### config.mk
export PLATFORM = asap7
export DESIGN_NAME = eq_gain_ctrl_flat
export DESIGN_NICKNAME = d
export VERILOG_FILES = /design/src/rtl/eq_gain_ctrl_pkg.sv /design/src/rtl/eq_gain_ctrl_if.sv /design/src/rtl/eq_ramp_timer.sv /design/src/rtl/eq_gain_ctrl.sv /design/src/flat_wrapper.sv
export SDC_FILE = /design/constraint.sdc
export NUM_CORES = 1
export LEC_CHECK = 0
export BUFFER_PORTS_ARGS = -buffer_cell BUFx4_ASAP7_75t_R
export CORE_ASPECT_RATIO = 1.1
export CORE_MARGIN = 1.5
export CORE_UTILIZATION = 49
export CORNER = BC
export CTS_CLUSTER_SIZE = 8
export DETAILED_ROUTE_END_ITERATION = 7
export HOLD_SLACK_MARGIN = 6.0
export PLACE_DENSITY = 0.73
export SLEW_MARGIN = 0
export SYNTH_ARGS = -nofsm -noshare
export SYNTH_HDL_FRONTEND = slang
export SYNTH_HIERARCHICAL = 1
export SYNTH_MINIMUM_KEEP_SIZE = 0
export SYNTH_SLANG_ARGS = --single-unit
### constraint.sdc
# times in ps, capacitances in fF
create_clock -name clk_i -period 230 [get_ports clk_i]
set_clock_uncertainty 5 [all_clocks]
set_input_delay 23 -clock clk_i [delete_from_list [all_inputs] [get_ports clk_i]]
set_output_delay 23 -clock clk_i [all_outputs]
set_load 1 [all_outputs]
### src/rtl/eq_gain_ctrl_pkg.sv
// Shared types and constants for the equalizer
// gain controller and the equalizer top.
package eq_ctrl_pkg;

  localparam int NUM_BAND     = 3;
  localparam int GAIN_W       = 3;
  localparam int DEFAULT_GAIN = 4;
  localparam int BAND_W       = $clog2(NUM_BAND);

  typedef logic [GAIN_W-1:0] gain_t;
  typedef logic [BAND_W-1:0] band_t;
  typedef gain_t [NUM_BAND-1:0] gain_vec_t;

  typedef enum logic [1:0] {
    IDLE,
    RAMP,
    STEP
  } state_e;

  function automatic gain_t step_toward(
    input gain_t cur,
    input gain_t tgt
  );
    gain_t nxt;
    nxt = cur;
    if (cur < tgt) nxt = cur + 1'b1;
    else if (cur > tgt) nxt = cur - 1'b1;
    return nxt;
  endfunction

endpackage

### src/rtl/eq_gain_ctrl_if.sv
// Request and gain bundle between the key logic,
// the gain controller and the equalizer.
interface eq_gain_ctrl_if;
  import eq_ctrl_pkg::*;

  logic      en_i;
  logic      sample_tick_i;
  logic      next_band_i;
  logic      inc_i;
  logic      dec_i;
  logic      reset_gains_i;
  band_t     band_sel_o;
  gain_vec_t target_o;
  gain_vec_t gain_o;
  logic      commit_o;
  logic      busy_o;

  modport master (
    output en_i,
    output sample_tick_i,
    output next_band_i,
    output inc_i,
    output dec_i,
    output reset_gains_i,
    input  band_sel_o,
    input  target_o,
    input  gain_o,
    input  commit_o,
    input  busy_o
  );

  modport slave (
    input  en_i,
    input  sample_tick_i,
    input  next_band_i,
    input  inc_i,
    input  dec_i,
    input  reset_gains_i,
    output band_sel_o,
    output target_o,
    output gain_o,
    output commit_o,
    output busy_o
  );

endinterface

### src/rtl/eq_ramp_timer.sv
// Sample-tick interval counter with clear, count
// enable and a terminal-count pulse.
module eq_ramp_timer #(
  parameter int COUNT = 16
) (
  input  logic clk_i,
  input  logic rst_ni,
  input  logic clr_i,
  input  logic en_i,
  output logic tc_o
);

  localparam int CW = (COUNT > 1) ? $clog2(COUNT) : 1;
  localparam logic [CW-1:0] LAST = CW'(COUNT - 1);

  logic [CW-1:0] cnt_q;
  logic [CW-1:0] cnt_d;

  always_comb begin
    cnt_d = cnt_q;
    tc_o  = 1'b0;
    if (clr_i) begin
      cnt_d = '0;
    end else if (en_i) begin
      if (cnt_q == LAST) begin
        cnt_d = '0;
        tc_o  = 1'b1;
      end else begin
        cnt_d = cnt_q + 1'b1;
      end
    end
  end

  always_ff @(posedge clk_i or negedge rst_ni) begin
    if (!rst_ni) cnt_q <= '0;
    else         cnt_q <= cnt_d;
  end

endmodule

### src/rtl/eq_gain_ctrl.sv
// Per-band target gains from user requests, with
// tick-paced one-LSB ramping of the applied gains.
module eq_gain_ctrl
  import eq_ctrl_pkg::*;
#(
  parameter int RAMP_SAMPLES = 16
) (
  input logic clk_i,
  input logic rst_ni,
  eq_gain_ctrl_if.slave bus
);

  localparam gain_t GMAX  = gain_t'((1 << GAIN_W) - 1);
  localparam gain_t GDEF  = gain_t'(DEFAULT_GAIN);
  localparam band_t BLAST = band_t'(NUM_BAND - 1);

  gain_vec_t tgt_q, tgt_d;
  gain_vec_t gain_q, gain_d;
  gain_vec_t gain_nx;
  band_t     band_q, band_d;
  state_e    state_q, state_d;
  logic      commit_q, commit_d;
  logic      busy_q, busy_d;
  logic      tick;
  logic      tmr_clr;
  logic      tc;
  logic      mis_now;
  logic      mis_nx;

  always_comb begin
    tgt_d  = tgt_q;
    band_d = band_q;
    if (bus.en_i) begin
      if (bus.reset_gains_i) begin
        tgt_d  = {NUM_BAND{GDEF}};
        band_d = '0;
      end else if (bus.next_band_i) begin
        band_d = (band_q == BLAST) ? '0
                                   : band_q + 1'b1;
      end else if (bus.inc_i && !bus.dec_i) begin
        if (tgt_q[band_q] != GMAX)
          tgt_d[band_q] = tgt_q[band_q] + 1'b1;
      end else if (bus.dec_i && !bus.inc_i) begin
        if (tgt_q[band_q] != '0)
          tgt_d[band_q] = tgt_q[band_q] - 1'b1;
      end
    end
  end

  always_comb begin
    gain_nx = gain_q;
    for (int b = 0; b < NUM_BAND; b++)
      gain_nx[b] = step_toward(gain_q[b], tgt_q[b]);
  end

  assign mis_now = (gain_q != tgt_q);
  assign mis_nx  = (gain_nx != tgt_q);
  assign tick    = bus.en_i & bus.sample_tick_i;

  eq_ramp_timer #(
    .COUNT (RAMP_SAMPLES)
  ) u_timer (
    .clk_i  (clk_i),
    .rst_ni (rst_ni),
    .clr_i  (tmr_clr),
    .en_i   (tick),
    .tc_o   (tc)
  );

  // Ramp always chases the live target; a
  // retarget never restarts the interval count.
  always_comb begin
    state_d  = state_q;
    gain_d   = gain_q;
    commit_d = 1'b0;
    tmr_clr  = 1'b0;
    if (bus.en_i) begin
      unique case (state_q)
        IDLE: begin
          tmr_clr = 1'b1;
          if (mis_now) state_d = RAMP;
        end
        RAMP: begin
          if (!mis_now) state_d = IDLE;
          else if (tc)  state_d = STEP;
        end
        STEP: begin
          gain_d   = gain_nx;
          commit_d = mis_now;
          state_d  = mis_nx ? RAMP : IDLE;
        end
        default: state_d = IDLE;
      endcase
    end
    busy_d = (state_d != IDLE);
  end

  always_ff @(posedge clk_i or negedge rst_ni) begin
    if (!rst_ni) begin
      state_q  <= IDLE;
      tgt_q    <= {NUM_BAND{GDEF}};
      gain_q   <= {NUM_BAND{GDEF}};
      band_q   <= '0;
      commit_q <= 1'b0;
      busy_q   <= 1'b0;
    end else begin
      state_q  <= state_d;
      tgt_q    <= tgt_d;
      gain_q   <= gain_d;
      band_q   <= band_d;
      commit_q <= commit_d;
      busy_q   <= busy_d;
    end
  end

  assign bus.band_sel_o = band_q;
  assign bus.target_o   = tgt_q;
  assign bus.gain_o     = gain_q;
  assign bus.commit_o   = commit_q;
  assign bus.busy_o     = busy_q;

endmodule

### src/flat_wrapper.sv
// flat-port wrapper written by rule: the top's interface ports become plain ports
module eq_gain_ctrl_flat import eq_ctrl_pkg::*;
#(
  parameter int RAMP_SAMPLES = 16
)
  (clk_i, rst_ni, bus_en_i, bus_sample_tick_i, bus_next_band_i, bus_inc_i, bus_dec_i, bus_reset_gains_i, bus_band_sel_o, bus_target_o, bus_gain_o, bus_commit_o, bus_busy_o);
  eq_gain_ctrl_if bus_i ();
  input logic clk_i;
  input logic rst_ni;
  input wire logic [$bits(bus_i.en_i)-1:0] bus_en_i;
  input wire logic [$bits(bus_i.sample_tick_i)-1:0] bus_sample_tick_i;
  input wire logic [$bits(bus_i.next_band_i)-1:0] bus_next_band_i;
  input wire logic [$bits(bus_i.inc_i)-1:0] bus_inc_i;
  input wire logic [$bits(bus_i.dec_i)-1:0] bus_dec_i;
  input wire logic [$bits(bus_i.reset_gains_i)-1:0] bus_reset_gains_i;
  output wire logic [$bits(bus_i.band_sel_o)-1:0] bus_band_sel_o;
  output wire logic [$bits(bus_i.target_o)-1:0] bus_target_o;
  output wire logic [$bits(bus_i.gain_o)-1:0] bus_gain_o;
  output wire logic [$bits(bus_i.commit_o)-1:0] bus_commit_o;
  output wire logic [$bits(bus_i.busy_o)-1:0] bus_busy_o;
  assign bus_i.en_i = bus_en_i;
  assign bus_i.sample_tick_i = bus_sample_tick_i;
  assign bus_i.next_band_i = bus_next_band_i;
  assign bus_i.inc_i = bus_inc_i;
  assign bus_i.dec_i = bus_dec_i;
  assign bus_i.reset_gains_i = bus_reset_gains_i;
  assign bus_band_sel_o = bus_i.band_sel_o;
  assign bus_target_o = bus_i.target_o;
  assign bus_gain_o = bus_i.gain_o;
  assign bus_commit_o = bus_i.commit_o;
  assign bus_busy_o = bus_i.busy_o;
  eq_gain_ctrl #(.RAMP_SAMPLES(RAMP_SAMPLES)) u_core (.clk_i(clk_i), .rst_ni(rst_ni), .bus(bus_i));
endmodule
==> results of run 1 <==
-- what timing repair did --
action                                 4_1_cts  5_1_grt
setup endpoints to repair                    9        9
setup buffers                                1        2
pin swaps                                    1        1
resized for setup                            0        1
endpoints found under the hold margin       32        1
-- cells by family (layout without fill, tap and decap cells) --
group | after synthesis | after routing | share of synthesized area
simple gates | 79 | 79 | 0.229
compound gates | 65 | 65 | 0.246
buf+inv | 53 | 89 | 0.0962
flops | 28 | 28 | 0.324
xor+xnor | 20 | 20 | 0.0980
other cells | 2 | 28 | 0.00267
fa+ha+maj | 1 | 1 | 0.00401
-- worst min-delay path: stages --
cell	delay (ps)
BUFx4	19
OA21x2	18
OAI22x1	6
-- final timing paths --
kind / start / to / slack (ps) / depth (start not counted)
worst max-delay path: u_core/bus.band_sel_o[0]$_DFFE_PN0P_ / u_core/bus.target_o[8]$_DFFE_PN1P_ / -1 / 8
worst min register to register: u_core/u_timer/cnt_q[2]$_DFFE_PN0P_ / u_core/u_timer/cnt_q[2]$_DFFE_PN0P_ / 46 / 1
worst max register to register: u_core/bus.band_sel_o[0]$_DFFE_PN0P_ / u_core/bus.target_o[8]$_DFFE_PN1P_ / -1 / 8
max in group asynchronous: rst_ni / u_core/bus.target_o[2]$_DFFE_PN1P_ / 158 / 3
min in group asynchronous: rst_ni / u_core/bus.gain_o[6]$_DFFE_PN0P_ / 16 / 3
worst min-delay path: bus_en_i / u_core/bus.target_o[0]$_DFFE_PN0P_ / 7 / 3
-- state kept, by name, summed over array words and instances, names as in the netlist --
register / count
u_core/u_timer/cnt_q: 4
u_core/bus.commit_o: 1
u_core/bus.gain_o: 9
u_core/bus.target_o: 9
u_core/bus.busy_o: 1
u_core/state_q: 2
u_core/bus.band_sel_o: 2
-- metal layers --
layer,global-route usage,vias up
M1,-,946
M2,0.138,1364
M3,0.139,136
M4,0.0142,19
M5,0.0154,0
M6,0,0
M7,0,-
-- where the power goes --
part	switching (mW)	internal, mW	leakage, nW
registers	0.0295	0.179	3.31
clock network	0.0577	0.0207	0.179
logic	0.114	0.128	22.6
total	0.201	0.327	26.1
-- stage by stage --
step                setup TNS (ps)  cell area (um2)  setup slack [ps]  cells   util
floorplan                        0             33.9            0.0712    274      -
global placement            -0.982             38.4            -0.982    362  0.591
detailed placement           -3.84             38.4             -2.84    362  0.591
CTS                              0             39.1             0.977    370  0.601
global route                 -27.7             39.3             -6.70    372  0.604
finish                       -1.78             39.3             -1.26    372  0.604
-- placed cells by master (no fill, tap or decap), types with 2 or more instances in the layout --
master and instances:
XOR2x2 2, AOI211x1 2, AO221x1 2, OAI22x1 5
AND2x2 10, OA222x2 3, NOR3x1 2, BUFx2 6
AO32x1 3, TIEHIx1 28, OA211x2 11, OR3x1 9
BUFx3 15, OR2x2 6, BUFx6f 2, INVx1 29
INVx2 7, NAND2x1 19, AOI21x1 4, DFFASRHQNx1 28
OA22x2 4, BUFx4 29, OR5x1 2, XNOR2x2 18
AND3x1 11, OA21x2 8, AO33x2 2, AO21x1 11
AND5x1 2, NOR2x1 11, OR4x1 3, OAI21x1 6
-- cell type report --
class                           count  share of cell area
Clock buffer                        3             0.00557
Clock inverter                      1             0.00186
Inverter                           36              0.0427
Multi-Input combinational cell    165               0.481
Sequential cell                    28               0.270
Tap cell                           62              0.0460
Tie cell                           28              0.0312
Timing Repair Buffer               49               0.122
==> flow_summary.json, run 1 <==
{
  "post-route-period-util": 1.01,
  "cts.clk_slew.worst_paths_ps": 36,
  "grt_pass1_wl_um": 1050,
  "synth_ff_type": "DFFASRHQNx1",
  "syn-cell-area_um2": 32.7,
  "cp_max_fo": 13,
  "cts_buffers": 3,
  "grt_pass1_vias": 2244,
  "cellPowerDensity_nw_per_um2": 13400,
  "tightest_slew_ps": 96.7,
  "yosysWarnings": 34,
  "wl_m4_um": 45,
  "routed_via_density": 6.63,
  "layout_setup_ws_ps": -1.26,
  "cp.arrival_ps": 252,
  "die_w_um": 10.8,
  "gp_congestion": 0.522,
  "num-nets-final": 319,
  "cp-end-kind": "flip-flop",
  "ir_drop_uv": 3230,
  "rsz0062_at_grt": "true",
  "syn_to_final_growth_pct": 20.0,
  "drt_pass1_iterations": 2,
  "yosysSeqAreaShare": 0.324,
  "drt-initial-drc-count": 48,
  "worstPathBufferInverterCount": 1,
  "drc": 0,
  "multi_input_area_um2": 18.9,
  "n_antenna_cell": 0,
  "vias": 2465,
  "fin_crit_ps": 231,
  "initial_core_util": 0.503,
  "whs_ps": 7.33,
  "synthTopCellsByArea": "DFFASRHQNx1, XNOR2x2, NAND2x1, OA211x2, INVx1",
  "fill_cells": 358,
  "grt_overflow": 0,
  "ys_ff_latch": 28,
  "drv_cap": 0,
  "path_cells": "BUFx6f -> NAND2x1 -> OA211x2 -> OA222x2 -> OR5x1 -> OA21x2 -> AO21x1 -> AOI22x1",
  "synth_cell_types": 40,
  "cp_top_family": "compound AO/OA/AOI/OAI gates",
  "dieHeight_um": 11.6,
  "register_area_um2": 10.6,
  "cts_tree": "done",
  "async_flop_share": 1.00,
  "htreeDepth": 1,
  "io_buffers": 29,
  "hold_buffers": 3,
  "postSynthAreaPerCell_um2": 0.132,
  "drt-m2-wl_um": 235,
  "drt-wirelength-per-cell_um": 1.72,
  "synth_largest_area_cell": "DFFASRHQNx1",
  "worst_setup_path_start_kind": "flip-flop",
  "io_pins": 30,
  "cpMaxStageDelayCell": "DFFASRHQNx1",
  "track_usage": 0.0635,
  "ant_nets": 0,
  "grt_max_degree": 29,
  "path_class": "flip-flop to flip-flop",
  "synthCells": 248,
  "maxSlewHeadroom": 0.698,
  "coreArea_um2": 65.1,
  "drive_gt1_frac": 0.423,
  "slowest_delay_ps": 48,
  "die-area_um2": 125,
  "final_hold_viol_count": 0,
  "synthTopCellsByCount": "INVx1, DFFASRHQNx1, NAND2x1, XNOR2x2, AND3x1",
  "rows": 31,
  "clk_path_buf_depth": 2,
  "p_total_mw": 0.528,
  "report.final.setup_viol": 2,
  "top_layer": "M5",
  "drv_slew": 0,
  "synth_top_area_frac": 0.324,
  "outcome": "complete, but fails checks",
  "clk_latency_ps": 39,
  "yosys.cell_count.top_type": "INVx1",
  "clock_sinks": 28,
  "dp_hpwl_um": 512,
  "fmax_mhz": 4320,
  "leakagePower_nw": 26.1,
  "violations": "negative setup slack",
  "dr_wl_m3_um": 344,
  "clock-root-buffer": "BUFx2",
  "hp-class": "input pin to flip-flop",
  "worstPathRequired_ps": 250,
  "wirelength_um": 640
}
Power figures use the tool's default switching activity.
==> inputs of run 2 (changes only) <==
--- a/config.mk
+++ b/config.mk
@@ -10,6 +10,7 @@
 export CORE_MARGIN = 1.5
 export CORE_UTILIZATION = 49
 export CORNER = BC
+export CTS_BUF_LIST = BUFx4_ASAP7_75t_R
 export CTS_CLUSTER_SIZE = 8
 export DETAILED_ROUTE_END_ITERATION = 7
 export HOLD_SLACK_MARGIN = 6.0
==> run 2 against run 1 <==
  * The run now ends clean
  * First-iteration DRC count decreased by 17%
  * Fmax increased by 0.97%
  * Hold slack got worse by 0.45 ps
  * Total power increased by 2.7%
  * Core utilization increased by 0.11 points
  * Flip-flop and latch count unchanged
  * Combinational power about the same
  * Critical path depth unchanged
  * Routed wire length unchanged
  * Global-route usage about the same
  * Largest power group unchanged
==> flow_summary.json, run 2 (same netlist as run 1, synthesis figures left out) <==
{
  "outcome": "finished clean",
  "rsz0062_at_grt": "true",
  "hp-class": "input pin to flip-flop",
  "ant_nets": 0,
  "intPower_mw": 0.340,
  "gp_congestion": 0.522,
  "grt_pass1_wl_um": 1050,
  "dp_hpwl_um": 512,
  "maxSlewHeadroom": 0.699,
  "drive_gt1_frac": 0.419,
  "p_sw_mw": 0.202,
  "rows": 31,
  "n_antenna_cell": 0,
  "postPlaceCellArea_um2": 38.4,
  "grt_overflow": 0,
  "fin_crit_ps": 229,
  "clock-root-buffer": "BUFx4",
  "clock_sinks": 28,
  "initial_core_util": 0.503,
  "grt_max_degree": 29,
  "final_hold_viol_count": 0,
  "power_frac_clock": 0.171,
  "p_total_mw": 0.542,
  "htreeDepth": 1,
  "grt_pass1_vias": 2243,
  "vias": 2461,
  "leakagePower_nw": 26.2,
  "seqPwrFrac": 0.383,
  "drv_slew": 0,
  "drc": 0,
  "power_frac_comb": 0.446,
  "switching_share": 0.373,
  "cts_buffers": 3,
  "drt-initial-drc-count": 40,
  "worstPathRequired_ps": 264,
  "final_cell_mix": "BUFx4, INVx1, DFFASRHQNx1, TIEHIx1, NAND2x1",
  "cp_max_fo": 13,
  "die-area_um2": 125,
  "routed_via_density": 6.62,
  "r2r_start": "u_core/bus.band_sel_o[0]$_DFFE_PN0P_",
  "drt_pass1_iterations": 2,
  "tightest_slew_ps": 96.3,
  "clk_path_buf_depth": 2,
  "cts.clk_slew.worst_paths_ps": 23,
  "startpoint": "u_core/bus.band_sel_o[0]$_DFFE_PN0P_",
  "fin_area_um2": 39.4,
  "track_usage": 0.0634,
  "die_w_um": 10.8,
  "post-route-period-util": 0.996,
  "cp-end-kind": "flip-flop",
  "reg2reg_slack_ps": 1,
  "fin_setup_tns_ps": 0,
  "hp-start": "bus_en_i",
  "clk_latency_ps": 42,
  "io_buffers": 29,
  "fmax_mhz": 4370,
  "syn_to_final_growth_pct": 20.3,
  "num-nets-final": 319,
  "wirelength_um": 640,
  "drv_cap": 0,
  "drt-wirelength-per-cell_um": 1.72,
  "path_class": "flip-flop to flip-flop",
  "io_pins": 30,
  "report.final.setup_viol": 0,
  "post_cts_resize_count": 0,
  "cellPowerDensity_nw_per_um2": 13800,
  "cts_tree": "done",
  "ir_drop_uv": 3710,
  "coreArea_um2": 65.1,
  "final_common_cell": "BUFx4",
  "cp.arrival_ps": 263,
  "worst_setup_path_start_kind": "flip-flop",
  "whs_ps": 6.88,
  "dieHeight_um": 11.6
}
-- run 2: area by class of cell --
cell class | count | area (um2)
tie | 28 | 1.22
timing repair buffer | 49 | 4.78
inverter | 36 | 1.68
clock buffer | 3 | 0.306
sequential | 28 | 10.6
tap | 62 | 1.81
clock inverter | 1 | 0.0729
fill | 359 | 25.7
multi-input combinational | 165 | 18.9
-- run 2: timing repair --
item | 4_1_cts | 5_1_grt
endpoints found under the hold margin | 32 | 0
pin swaps | 1 | 1
endpoints found under the setup margin | 7 | 6
hold buffers | 3 | 0
setup buffers | 1 | 2
-- run 2: through the flow --
stage / utilization / cells / setup slack [ps]
finish: 0.605 / 372 / 0.954
global route: 0.605 / 372 / -4.46
CTS: 0.602 / 370 / 3.08
detailed placement: 0.591 / 362 / -2.84
global placement: 0.591 / 362 / -0.982
floorplan: - / 274 / 0.0712
-- run 2: path summary, 6_finish.rpt --
check / to / cells after the start
max in group asynchronous: u_core/bus.target_o[2]$_DFFE_PN1P_ / 3
worst max register to register: u_core/bus.target_o[7]$_DFFE_PN0P_ / 8
worst max-delay path: u_core/bus.target_o[7]$_DFFE_PN0P_ / 8
min in group asynchronous: u_core/bus.gain_o[6]$_DFFE_PN0P_ / 3
worst min register to register: u_core/u_timer/cnt_q[2]$_DFFE_PN0P_ / 1
worst min-delay path: u_core/bus.target_o[0]$_DFFE_PN0P_ / 3
-- run 2: worst max-delay path, stage by stage (launching register included) --
cell         delay (ps)
DFFASRHQNx1          45
BUFx6f               19
NAND2x1               7
OA211x2              29
OA222x2              27
OR5x1                35
OA21x2               16
AO21x1               18
AO32x1               23
-- run 2: layer usage --
| layer | global-route usage | vias to the layer above | wire (um) |
|---|---|---|---|
| M1 | - | 946 | - |
| M3 | 0.139 | 130 | 346 |
| M7 | 0 | - | 0 |
| M6 | 0 | 0 | 0 |
| M5 | 0.0144 | 0 | 15 |
| M2 | 0.138 | 1366 | 231 |
| M4 | 0.0142 | 19 | 46 |
-- run 2: power by group through the flow --
stage          clock network [mW]  logic [mW]  registers [mW]
2_1_floorplan                   0       0.192           0.209
3_3_place_gp                    0       0.235           0.213
3_5_place_dp                    0       0.236           0.214
4_1_cts                    0.0927       0.240           0.208
5_1_grt                    0.0974       0.251           0.210
6_report                   0.0927       0.242           0.208
==> inputs of run 3 (changes only) <==
--- a/config.mk
+++ b/config.mk
@@ -6,7 +6,6 @@
 export NUM_CORES = 1
 export LEC_CHECK = 0
 export BUFFER_PORTS_ARGS = -buffer_cell BUFx4_ASAP7_75t_R
-export CORE_ASPECT_RATIO = 1.1
 export CORE_MARGIN = 1.5
 export CORE_UTILIZATION = 49
 export CORNER = BC
==> run 3 against run 2 <==
  * Cell count rose by 0.27%
  * Combinational power increased by 2%
  * Clock power shrank 4.4%
  * Register-to-register slack is essentially flat
  * Critical endpoint is now u_core/bus.target_o[1]$_DFFE_PN0P_
==> flow_summary.json, run 3 (same netlist as run 1, synthesis figures left out) <==
{
  "outcome": "finished clean",
  "hp-class": "input pin to flip-flop",
  "wirelength_um": 657,
  "power_frac_clock": 0.163,
  "grt_pass1_wl_um": 1040,
  "clock_sinks": 28,
  "grt_max_degree": 29,
  "fill_cells": 347,
  "intPower_mw": 0.341,
  "io_buffers": 29,
  "cts_tree": "done",
  "drc": 0,
  "drv_cap": 0,
  "cp-end-kind": "flip-flop",
  "report.final.setup_viol": 0,
  "grt_overflow": 0,
  "cellPowerDensity_nw_per_um2": 13600,
  "initial_core_util": 0.513,
  "worst_setup_path_start_kind": "flip-flop",
  "p_sw_mw": 0.202,
  "die-area_um2": 125,
  "routed_via_density": 6.65,
  "cpMaxStageDelayCell": "DFFASRHQNx1",
  "final_hold_viol_count": 0,
  "io_pins": 30,
  "dieHeight_um": 11.2,
  "post-route-period-util": 0.990,
  "path_class": "flip-flop to flip-flop",
  "pre_cts_ws_ps": -1.14,
  "htreeDepth": 1,
  "tightest_slew_ps": 105,
  "rsz0062_at_grt": "true",
  "vias": 2480,
  "cp_max_fo": 7,
  "maxSlewHeadroom": 0.673,
  "seqPwrFrac": 0.384,
  "slowest_delay_ps": 48,
  "n_antenna_cell": 0,
  "top_layer": "M5",
  "ant_nets": 0,
  "cp_top_family": "compound AO/OA/AOI/OAI gates",
  "cp.arrival_ps": 253,
  "power_frac_comb": 0.453,
  "drt-wirelength-per-cell_um": 1.76,
  "rows": 29,
  "switching_share": 0.372,
  "gp_congestion": 0.540,
  "cts.clk_slew.worst_paths_ps": 22,
  "fmax_mhz": 4390,
  "drt_pass1_iterations": 3,
  "worstPathRequired_ps": 255,
  "final_core_util": 0.625,
  "dr_wl_m3_um": 360,
  "fin_setup_tns_ps": 0,
  "final_common_cell": "BUFx4",
  "clock-root-buffer": "BUFx4",
  "layout_setup_ws_ps": 2.32,
  "coreArea_um2": 63.8,
  "leakagePower_nw": 26.9,
  "track_usage": 0.0641,
  "dp_hpwl_um": 519,
  "clk_path_buf_depth": 2,
  "cts_buffers": 3,
  "ir_drop_uv": 3920,
  "num-nets-final": 324,
  "path_cells": "BUFx6f -> NAND2x2 -> OA211x2 -> OR4x1 -> OA21x2 -> OA211x2 -> OA21x2 -> OAI22x1",
  "die_w_um": 11.2,
  "drv_slew": 0,
  "fin_crit_ps": 228,
  "grt_pass1_vias": 2259,
  "final_cell_mix": "BUFx4, INVx1, DFFASRHQNx1, TIEHIx1, BUFx3",
  "wl_m4_um": 52,
  "clk_latency_ps": 41,
  "drt-initial-drc-count": 70,
  "worstPathBufferInverterCount": 1,
  "drive_gt1_frac": 0.441,
  "drt-m2-wl_um": 228,
  "syn_to_final_growth_pct": 21.9
}
[run 3: routing by layer]
layer	global-route usage	vias to the layer above
M5	0.0157	0
M2	0.135	1379
M3	0.144	127
M6	0	0
M4	0.0139	18
M7	0	-
M1	-	956
[run 3: power groups by stage]
stage	clock [mW]	sequential [mW]	combinational [mW]
final	0.0886	0.208	0.246
after global routing	0.0943	0.211	0.255
after CTS	0.0903	0.208	0.239
after detailed placement	0	0.213	0.235
after global placement	0	0.213	0.235
after floorplan	0	0.209	0.192
[run 3: stage by stage]
step / hold WS [ps] / total power [mW] / instance area (um2) / instances
after global routing: 7.80 / 0.560 / 39.9 / 373
after floorplan: -7.79 / 0.401 / 33.9 / 274
after detailed placement: 27.4 / 0.448 / 38.5 / 360
final: 8.41 / 0.543 / 39.9 / 373
after global placement: 28.3 / 0.447 / 38.5 / 360
after CTS: 7.40 / 0.537 / 39.3 / 369
[run 3: worst min-delay path, cell delays in order]
cell,delay [ps]
BUFx4,20
OA21x2,18
OAI22x1,6
[run 3: what timing repair did]
| item | in CTS | in global routing |
|---|---|---|
| cloned | 0 | 1 |
| hold buffers | 3 | 0 |
| setup endpoints to repair | 8 | 9 |
| resized for setup | 1 | 5 |
| setup buffers | 2 | 3 |
| pin swaps | 0 | 9 |
| endpoints found under the hold margin | 31 | 0 |
[run 3: path summary, 6_finish.rpt]
check	slack [ps]	start	depth (start not counted)	to
worst min register to register	43	u_core/u_timer/cnt_q[2]$_DFFE_PN0P_	1	u_core/u_timer/cnt_q[2]$_DFFE_PN0P_
worst max-delay path	2	u_core/bus.band_sel_o[0]$_DFFE_PN0P_	8	u_core/bus.target_o[1]$_DFFE_PN0P_
max in group asynchronous	153	rst_ni	3	u_core/bus.gain_o[5]$_DFFE_PN1P_
worst max register to register	2	u_core/bus.band_sel_o[0]$_DFFE_PN0P_	8	u_core/bus.target_o[1]$_DFFE_PN0P_
worst min-delay path	8	bus_en_i	3	u_core/bus.target_o[0]$_DFFE_PN0P_
min in group asynchronous	12	rst_ni	3	u_core/bus.band_sel_o[0]$_DFFE_PN0P_
[run 3: cell type report]
type,instances,area [um2],share of cell area
multi-input cells,165,19.2,0.481
flip-flops and latches,28,10.6,0.266
repair buffers,54,5.15,0.129
well taps,58,1.69,0.0424
inverters,36,1.68,0.0420
tie cells,28,1.22,0.0307
clock buffers,3,0.306,0.00767
clock inverters,1,0.0583,0.00146
